===== src/rtl/bcd_display_converter.sv =====
// bcd_display_converter: sequential double-dabble binary-to-BCD converter for the HEX displays
module bcd_display_converter #(
   parameter int BIN_W  = 32,
   parameter int DIGITS = 8
) (
   input  logic                  clk,
   input  logic                  rst,
   input  logic [BIN_W-1:0]      bin_in,
   input  logic                  start,
   output logic [4*DIGITS-1:0]   bcd_out,
   output logic                  valid,
   output logic                  busy,
   output logic                  done,
   output logic                  overflow
);
   localparam int INT_D = (BIN_W + 2) / 3;
   localparam int CW    = $clog2(BIN_W);
   typedef enum logic [1:0] {IDLE, SHIFT, DONE} state_t;
   state_t               state;
   logic [4*INT_D-1:0]   scratch, adj;
   logic [BIN_W-1:0]     sr, last_bin;
   logic [CW-1:0]        cnt;
   logic                 pending, hi_nz;
   for (genvar g = 0; g < INT_D; g++) begin : g_adj
      assign adj[4*g+:4] = scratch[4*g+:4] >= 4'd5 ? scratch[4*g+:4] + 4'd3 : scratch[4*g+:4];
   end
   assign hi_nz = |scratch[4*INT_D-1:4*DIGITS];
   // conversion FSM: capture in IDLE, one add-3/shift per clock in SHIFT, publish result in DONE
   always_ff @(posedge clk) begin
      if (rst) begin
         state    <= IDLE;
         bcd_out  <= '0;
         valid    <= 1'b0;
         busy     <= 1'b0;
         done     <= 1'b0;
         overflow <= 1'b0;
         pending  <= 1'b1;
         scratch  <= '0;
         sr       <= '0;
         last_bin <= '0;
         cnt      <= '0;
      end else begin
         done <= 1'b0;
         case (state)
            IDLE: if (start || pending || bin_in != last_bin) begin
               sr       <= bin_in;
               last_bin <= bin_in;
               scratch  <= '0;
               cnt      <= '0;
               pending  <= 1'b0;
               busy     <= 1'b1;
               state    <= SHIFT;
            end
            SHIFT: begin
               pending       <= pending | start;
               {scratch, sr} <= {adj, sr} << 1;
               cnt           <= cnt + 1'b1;
               if (cnt == CW'(BIN_W - 1)) state <= DONE;
            end
            DONE: begin
               pending  <= pending | start;
               overflow <= hi_nz;
               bcd_out  <= hi_nz ? {DIGITS{4'h9}} : scratch[4*DIGITS-1:0];
               valid    <= 1'b1;
               done     <= 1'b1;
               busy     <= 1'b0;
               state    <= IDLE;
            end
            default: state <= IDLE;
         endcase
      end
   end
endmodule

===== config.mk =====
export PLATFORM = asap7
export DESIGN_NAME = bcd_display_converter
export DESIGN_NICKNAME = d
export VERILOG_FILES = /design/src/rtl/bcd_display_converter.sv
export SDC_FILE = /design/constraint.sdc
export NUM_CORES = 1
export LEC_CHECK = 0
export BUFFER_PORTS_ARGS = -buffer_cell BUFx4_ASAP7_75t_R
export CORE_MARGIN = 3
export CORE_UTILIZATION = 40
export CORNER = TC
export CTS_BUF_LIST = BUFx8_ASAP7_75t_R
export DETAILED_ROUTE_END_ITERATION = 10
export SLEW_MARGIN = 5
export SYNTH_ARGS = -nofsm -noshare
export SYNTH_HDL_FRONTEND = slang
export SYNTH_SLANG_ARGS = --single-unit

===== constraint.sdc =====
# times in ps, capacitances in fF
create_clock -name clk -period 970 [get_ports clk]
set_clock_uncertainty 15 [all_clocks]
set_input_delay 145.5 -clock clk [delete_from_list [all_inputs] [get_ports clk]]
set_output_delay 145.5 -clock clk [all_outputs]
set_load 0.5 [all_outputs]

# ---- Word level (Yosys, flattened, before mapping)
# Index checks and enable logic that the tools add are counted.
# W data, S select, Z words.
dict set report word_totals {
  inputBits 35
  ff_bits 152
  out_inout_bits 36
}
dict set report classes {
  reduce_logical 13
  eq_ne 6
  bitwise_logic 1
  n_mux 26
  magnitude_cmp 11
  n_addsub 12
}
# operator count
set ops {}
lappend ops {{$pmux W44 S2} 1}
lappend ops {{$mux W32} 2}
lappend ops {{$pmux W32 S2} 1}
lappend ops {{$ge A4 B3 Y1 const B} 11}
lappend ops {{$mux W44} 1}
lappend ops {{$add A4 B2 Y4 const B} 10}
lappend ops {{$mux W4} 10}
lappend ops {{$ne A32 B32 Y1} 1}
lappend ops {{$reduce_or A12 Y1} 1}
lappend ops {{$pmux W5 S2} 1}
lappend ops {{$reduce_and A2 Y1} 5}
lappend ops {{$reduce_bool A2 Y1} 3}
lappend ops {{$add A5 B1 Y5 const B} 1}
lappend ops {{$eq A5 B5 Y1 const B} 1}
lappend ops {{$mux W5} 1}
lappend ops {{$mux W2} 2}
lappend ops {{$ne A2 B2 Y1 const B} 2}
lappend ops {{$pmux W1 S2} 2}
lappend ops {{$pmux W2 S2} 1}
lappend ops {{$add A3 B2 Y3 const B} 1}
lappend ops {{$mux W1} 3}
lappend ops {{$mux W3} 1}
lappend ops {{$eq A2 B1 Y1 const B} 1}
lappend ops {{$eq A2 B2 Y1 const B} 1}
lappend ops {{other kinds (4)} 5}

# ---- Longest topological paths before layout
# Gate-level depths: netlist (run 1).
dict set report logic_depth {
  depth_word 4
  mapped_depth 8
}

# ---- Worst setup path after synthesis (run 1)
# OpenSTA, ideal clock, no wires.
dict set report synth_path {
  path_kind {input to register}
  from {in bin_in[5]}
  to {reg scratch[37]}
  setup_slack_ps 550.2
  t_required_ps 933.6
  setup_time_ps 21.4
  arrival_time_ps 383.5
  path_stages 8
  path_cell_list {AND2x2 -> OR5x1 -> OR4x1 -> OR4x2 -> AO21x1 -> BUFx6f -> BUFx12f -> OAI21x1}
}
dict set report synth_between {
  elab_chain_cells 4
}
# element line_no
set synth_rtl {}
lappend synth_rtl {{from (decl)} 8} ;# input logic [BIN_W-1:0] bin_in,
lappend synth_rtl {{$ne A32 B32 Y1} 45} ;# IDLE: if (start || pending || bin_in != last_bin) begin
lappend synth_rtl {{$logic_or A1 B1 Y1} 45}
lappend synth_rtl {{$ne A2 B2 Y1 (no line)} -}
lappend synth_rtl {{$reduce_and A2 Y1 (no line)} -}
lappend synth_rtl {{to (signal assigned)} 56} ;# {scratch, sr} <= {adj, sr} << 1;
lappend synth_rtl {{to (decl)} 20} ;# logic [4*INT_D-1:0] scratch, adj;
# No other way between the ends.
# A chain may end at the register's enable or synchronous reset.

# ---- Worst setup path after layout (run 1)
dict set report layout_path {
  from {in bin_in[26]}
  to {reg scratch[35]}
}
# Same word-level chain as after synthesis.

==> results list, run 1 <==
- DIE HEIGHT: 22.8 µm
* Number of distinct library cell variants in the gate-level netlist after synthesis: 36
- Total routed wirelength: 2.40 mm
* Num Clock Sinks: 152
* Violation count after the first detailed-routing iteration: 180
- The number of setup buffers added after CTS is 0.
* Combinational cell fraction of total power: 0.122
* Cell type with the largest total area after synthesis: DFFHQNx1_ASAP7_75t_R
* Category of the worst setup path capture point: flop
- Core Area: 277 µm²
* Pin count of the biggest net entering global routing: 65
- Initial core utilization: 0.410
- Resized Gates After CTS: 0
* Instance count along the most critical hold path: 1
- Number of rows created at floorplan: 61
- The routed layout has 7,639 vias.
- Share of synthesized area occupied by flip-flops and latches: 0.391
- Proportion of power drawn by flip-flops and latches: 0.495
* Critical Path RT: 1005 ps
* Global-route wire length before repair: 3.69 mm
- After detailed routing, the average wire length per cell comes to 2.33 µm.
* GRT Overall Usage: 0.0539
* Die width: 22.8 µm
* Number of diodes: 0
- Critical Path AT: 576 ps
* Mean area per synthesized cell: 0.130 µm²
- Internal power contribution: 288 µW
* Cell Count, Final, Fillers Out: 1,029
- Maxcap violations: 0
- Portion of the clock cycle consumed by the worst path in the final layout: 0.558
- In this run the power density over the cells is 3230 nW/µm².
* Count of input and output buffers: 70
* Clock tree from TritonCTS: built
- Flip-flop cell with the highest count after synthesis: DFFHQNx1_ASAP7_75t_R
- VDD IR max: 1060 µV
- Gate Count Post-Synth: 874
* CTS HTree Levels: 4
- Ranked by total cell area, the synthesized netlist is headed by DFFHQNx1_ASAP7_75t_R, AO21x1_ASAP7_75t_R, OA211x2_ASAP7_75t_R.
* Overflow after GRT: 0
* Clock transition at the register clock pins on the worst setup and hold paths after CTS: 19 ps
- For this design the total switching power over the nets is 112 µW.
* HPWL after detailed placement: 1.57 mm
- R2R depth: 6
- The count of nets left with antenna violations once routing finished came out at 0.
* Hold_buf cts: 0
* Yosys top cell area share: 0.391
- The run finished with clean final reports.
* Share of final-layout standard cells stronger than drive strength 1: 0.301
* Startpoint of the most critical register-to-register path: state[1]
* Maximum clock path buffer count: 2
* M2 Wirelength: 1.04 mm
* Kind of start point of the critical path: primary input
- Launch instance of the worst min-delay path: bcd_out[3]
- Routability-driven placement finished with a final weighted congestion of 0.516.
- Final Net Count: 929
- Cell leakage power: 113 nW
- Layout Area Growth over Synthesis: 9.39%
- Clock buffer count from CTS: 17
- At the later pin of the worst-skew pair, clock insertion delay measures 66 ps.
- Final critical delay including setup and external delays: 541 ps
- The worst setup path is of the primary input to flop kind.
* Maximum fanout encountered on the critical timing path: 59
- Summed instance area of the synthesized netlist: 113 µm²
* Yosys Warn Count: 1
- Final Max Tran Viols: 0
- Clk root buf: BUFx8_ASAP7_75t_R
- For this run, the top clock speed supported by timing is 1.85 GHz.
- The share of total power dissipated in the clock network is 0.383.
- Setup repair after global routing missed its margin: false
- Drt pass-1 iters: 4
* Final count of negative-setup-slack endpoints: 0
- Number of placed I/O pins: 71
- Slew at the pin closest to its max-slew limit: 232 ps
- Counting flops and latches in the post-synthesis netlist gives 152.
- Vias in the first global route: 6,763
- M4 wirelength from detailed routing: 167 µm
- In this run, placement finished with an instance count of 997.
* Switching fraction of total power: 0.280
- Dividing the detail-routed via count by the number of cells gives 7.42.
- Counting flops with an async set or reset pin after synthesis yields a share of 0.
- The floorplan step defined a die boundary enclosing 521 µm².
* Slew HR: 0.276
- The final number of hold-violating endpoints was 0.
- Adding up every negative setup slack in the final design gives 0 ps.
- Net count after synthesis: 909
- Path type of the worst min-delay path: flop to flop
* Number of fill cells: 1,400
* DRC violations left: 0
* Detailed-routed wire length on M3: 1.11 mm
- Start point of the critical path: bin_in[26]
[kinds of logic (layout without fill, tap and decap cells)]
kind of cell,count (synthesis),after routing,synth area share
buffers and inverters,174,207,0.0934
and+or+nand+nor,219,219,0.177
AOI/OAI and AO/OA,289,289,0.281
xor gates and xnor gates,40,40,0.0580
DFF,152,152,0.391
[synth_stat cells (2+ instances only)]
cell	count
AND2x2_ASAP7_75t_R	7
AND3x1_ASAP7_75t_R	31
AND4x1_ASAP7_75t_R	31
AO21x1_ASAP7_75t_R	102
AO21x2_ASAP7_75t_R	10
AO22x1_ASAP7_75t_R	3
AO32x1_ASAP7_75t_R	14
AOI211x1_ASAP7_75t_R	17
AOI21x1_ASAP7_75t_R	2
BUFx12f_ASAP7_75t_R	2
BUFx2_ASAP7_75t_R	65
BUFx4f_ASAP7_75t_R	4
BUFx6f_ASAP7_75t_R	3
DFFHQNx1_ASAP7_75t_R	152
INVx1_ASAP7_75t_R	99
NAND2x1_ASAP7_75t_R	71
NAND2x2_ASAP7_75t_R	2
NOR2x1_ASAP7_75t_R	49
OA211x2_ASAP7_75t_R	63
OA21x2_ASAP7_75t_R	46
OAI21x1_ASAP7_75t_R	3
OAI22x1_ASAP7_75t_R	24
OR3x1_ASAP7_75t_R	14
OR4x1_ASAP7_75t_R	9
OR5x1_ASAP7_75t_R	2
XNOR2x1_ASAP7_75t_R	11
XNOR2x2_ASAP7_75t_R	29
[power groups by stage]
| stage | clock network (mW) | registers (mW) | logic [mW] |
|---|---|---|---|
| 4_1_cts | 0.155 | 0.199 | 0.0490 |
| 3_5_place_dp | 0 | 0.206 | 0.0487 |
| 3_3_place_gp | 0 | 0.206 | 0.0489 |
| 6_report | 0.154 | 0.199 | 0.0487 |
| 5_1_grt | 0.161 | 0.199 | 0.0511 |
| 2_1_floorplan | 0 | 0.205 | 0.0407 |
[per-layer routing]
metal  global-route usage  vias up  part of all wire
M7                      0        -                 0
M6                      0        0                 0
M5                 0.0171        0             0.036
M4                 0.0168       56             0.070
M3                  0.100      331              0.46
M2                  0.128     4203              0.43
M1                      -     3049                 -
[worst max-delay path, cell delays in order]
cell                 delay [ps]
BUFx4_ASAP7_75t_R            25
XNOR2x1_ASAP7_75t_R          21
OR4x1_ASAP7_75t_R            38
OR5x1_ASAP7_75t_R            46
OR4x2_ASAP7_75t_R            99
NAND2x2_ASAP7_75t_R         125
OA211x2_ASAP7_75t_R          59
[cells in the final DEF, fill, tap and decap left out, types with 31 or more instances in the layout]
cell	Yosys	final
AND3x1_ASAP7_75t_R	31	31
OA211x2_ASAP7_75t_R	63	63
INVx1_ASAP7_75t_R	99	98
AND4x1_ASAP7_75t_R	31	31
BUFx4_ASAP7_75t_R	0	70
NOR2x1_ASAP7_75t_R	49	49
AO21x1_ASAP7_75t_R	102	102
OA21x2_ASAP7_75t_R	46	46
NAND2x1_ASAP7_75t_R	71	71
DFFHQNx1_ASAP7_75t_R	152	151
[per-stage QoR]
step	setup WS (ps)	instance area [µm²]	hold WS [ps]	util	power, mW
floorplan	550	113	41.5	-	0.246
global placement	364	118	43.7	0.428	0.254
detailed placement	365	118	43.4	0.428	0.254
CTS	436	124	44.1	0.448	0.403
global route	417	124	45.2	0.448	0.411
finish	429	124	43.4	0.448	0.401
[flip-flops by register name, summed over array words and instances (netlist names), 2 cells and up]
name and flops:
last_bin 32, cnt 5, scratch 44, sr 32, state 2, bcd_out 32
[worst paths after layout]
kind,to,slack [ps]
worst max-delay path,scratch[35],429
worst min-delay path,bcd_out[3],43
worst max register to register,sr[24],457
worst min register to register,bcd_out[3],43
[cell type report]
| cell class | instances | area [µm²] | share of cell area |
|---|---|---|---|
| inverter | 99 | 4.34 | 0.0350 |
| sequential | 152 | 44.3 | 0.358 |
| tap | 122 | 3.56 | 0.0287 |
| timing repair buffer | 76 | 7.67 | 0.0619 |
| clock buffer | 17 | 2.97 | 0.0240 |
| multi-input combinational | 548 | 58.4 | 0.471 |
| clock inverter | 15 | 2.67 | 0.0215 |
(Power assumes the default switching activity.)
==> inputs of run 2 (changes only) <==
- clock period: 970 -> 445 ps (I/O delays scaled with it)
==> results list, run 2 (synthesis gave the netlist of run 1 again) <==
- The run finished with clean final reports.
* Clock buffer count from CTS: 17
- Derived from the worst setup path, the maximum achievable clock frequency is 2.71 GHz.
- Cell with the largest stage delay on the worst path: NAND2x2_ASAP7_75t_R
* Setup repair after global routing missed its margin: false
- After detailed routing, the M4 layer carries 151 µm of wire.
- In this run the power density over the cells is 7040 nW/µm².
* Number of placed I/O pins: 71
- Final hold violations: 0
* Num Clock Sinks: 152
* Portion of the clock cycle consumed by the worst path in the final layout: 0.828
- Share of final-layout standard cells stronger than drive strength 1: 0.312
* Startpoint of the most critical register-to-register path: last_bin[26]
- At the end of routability-driven placement, the weighted congestion stood at 0.523.
* HPWL after detailed placement: 1.61 mm
- Slew HR: 0.425
- IR analysis of the VDD net gives a maximum drop of 2550 µV.
- The first global-routing pass estimated 3.70 mm of wire.
* Cell Count, Final, Fillers Out: 1,043
* Category of the worst setup path capture point: flop
* Total negative setup slack: 0 ps
* Count of placed standard cells including taps: 1,011
- CP max stage delay: 61 ps
* Layout Area Growth over Synthesis: 10.6%
- The critical path goes through XNOR2x1, OR4x1, OR5x1, OR4x1, NAND2x2, OA211x2.
* DRC violations left: 0
- The first detailed-routing pass ran for 4 iterations.
- Along the worst hold path, the cell count comes to 2.
* Buf/Inv on CP: 0
* Top delay family on crit path: simple AND/OR/NAND/NOR gates
* Most flop-heavy register: scratch
- Total routed wirelength: 2.37 mm
* Cell leakage power: 116 nW
* Final count of negative-setup-slack endpoints: 0
* Vias after detailed routing: 7,606
* R2R Setup Slk: 76 ps
- The register with the most flip-flops in the layout has 44 of them.
- Number of rows created at floorplan: 61
- The worst setup path is launched from a flop.
* Violation count after the first detailed-routing iteration: 237
* Critical Path RT: 480 ps
- Vias in the first global route: 6,910
- In this run the remaining antenna-violating nets after routing total 0.
* End of the worst hold path: sr[0]
* Die width: 22.8 µm
- Power comes to 883 µW.
- Leaving out fill and tap cells, the most frequent cell in the layout is DFFHQNx1_ASAP7_75t_R.
- For the worst-skew pair, the clock arrives at the later sink with an insertion delay of 66 ps.
* Post-detailed-route wirelength per cell: 2.28 µm
- Cell repeated most along the worst path: OR4x1_ASAP7_75t_R
- In this run the top signal layer used is M5.
- Hold_buf cts: 0
* Path type of the worst min-delay path: primary input to flop
* End of the worst register-to-register path: last_bin[2]
- Clock transition at the register clock pins on the worst setup and hold paths after CTS: 19 ps
- Resized Gates After CTS: 0
- The routed design could run at a clock period as short as 369 ps.
- Number of diodes: 0
- Number of fill cells: 1,431
- In the global route stage, overall resource usage came out at 0.0541.
- Maxcap violations: 0
- Setup Buffers After CTS: 0
- The critical path in this run is classified as flop to flop.
* Detailed-routed wire length on M3: 1.11 mm
* Count of input and output buffers: 70
- Via/cell ratio: 7.29
- At the pin with the least slew margin, the transition time is 184 ps.
- The number of cells on the worst reg-to-reg path is 6.
- DIE HEIGHT: 22.8 µm
- Counting along the longest clock path gives a buffer depth of 2.
* Clock tree from TritonCTS: built
- In this run the worst path has a maximum fanout of 32.
- Critical path depth: 6
* Clk root buf: BUFx8_ASAP7_75t_R
- Final Net Count: 943
- Overflow after GRT: 0
- The final-report max-slew violation count is 0.
- The detailed router put a total of 1.01 mm of wire on M2.
* Initial core utilization: 0.410
- In this run the most critical hold path is launched from bin_in[0].
- CTS HTree Levels: 4
- Util after Layout: 0.453
* Critical Path AT: 403 ps
- The die covers 521 µm².
- Pin count of the biggest net entering global routing: 65
- The core region is 277 µm².
* Most frequent cells in the layout: DFFHQNx1_ASAP7_75t_R, AO21x1_ASAP7_75t_R, INVx1_ASAP7_75t_R
[run 2: layer usage]
metal / vias up / track usage
M7: - / 0
M6: 0 / 0
M5: 0 / 0.0196
M4: 62 / 0.0176
M3: 273 / 0.102
M2: 4192 / 0.124
M1: 3079 / -
[run 2: worst max path at each step]
stage / from / slack (ps) / end
after floorplan: bin_in[5] / 104 / scratch[37]
after global placement: bin_in[5] / 49 / last_bin[20]
after detailed placement: bin_in[5] / 47 / scratch[39]
after CTS: last_bin[5] / 80 / last_bin[2]
after global routing: last_bin[26] / 66 / last_bin[2]
final: last_bin[26] / 76 / last_bin[2]
[run 2: worst register-to-register path, stage by stage, from the launching register on]
cell                  delay [ps]
DFFHQNx1_ASAP7_75t_R          61
XNOR2x1_ASAP7_75t_R           27
OR4x1_ASAP7_75t_R             38
OR5x1_ASAP7_75t_R             47
OR4x1_ASAP7_75t_R             55
NAND2x2_ASAP7_75t_R           61
OA211x2_ASAP7_75t_R           52
[run 2: metrics by stage]
stage / hold WS (ps) / setup WS (ps) / cell area [µm²]
detailed placement: 43.3 / 47.2 / 120
finish: 22.3 / 76.5 / 125
global route: 19.0 / 65.6 / 125
CTS: 19.8 / 79.8 / 125
global placement: 43.5 / 48.6 / 120
floorplan: 41.5 / 104 / 113
[run 2: final cells by class]
cell class	instances	area, µm²	area share
inverters	99	4.34	0.0347
clock inverters	14	2.43	0.0194
clock buffers	18	3.15	0.0251
well taps	122	3.56	0.0284
multi-input cells	548	58.4	0.466
repair buffers	90	9.13	0.0728
flip-flops and latches	152	44.3	0.354
[run 2: power by group]
part           switching, mW  internal, mW  leakage (nW)  total (mW)
combinational         0.0489        0.0581          75.6       0.107
clock                  0.184         0.159          6.36       0.343
sequential            0.0128         0.420          33.9       0.433
total                  0.246         0.637           116       0.883
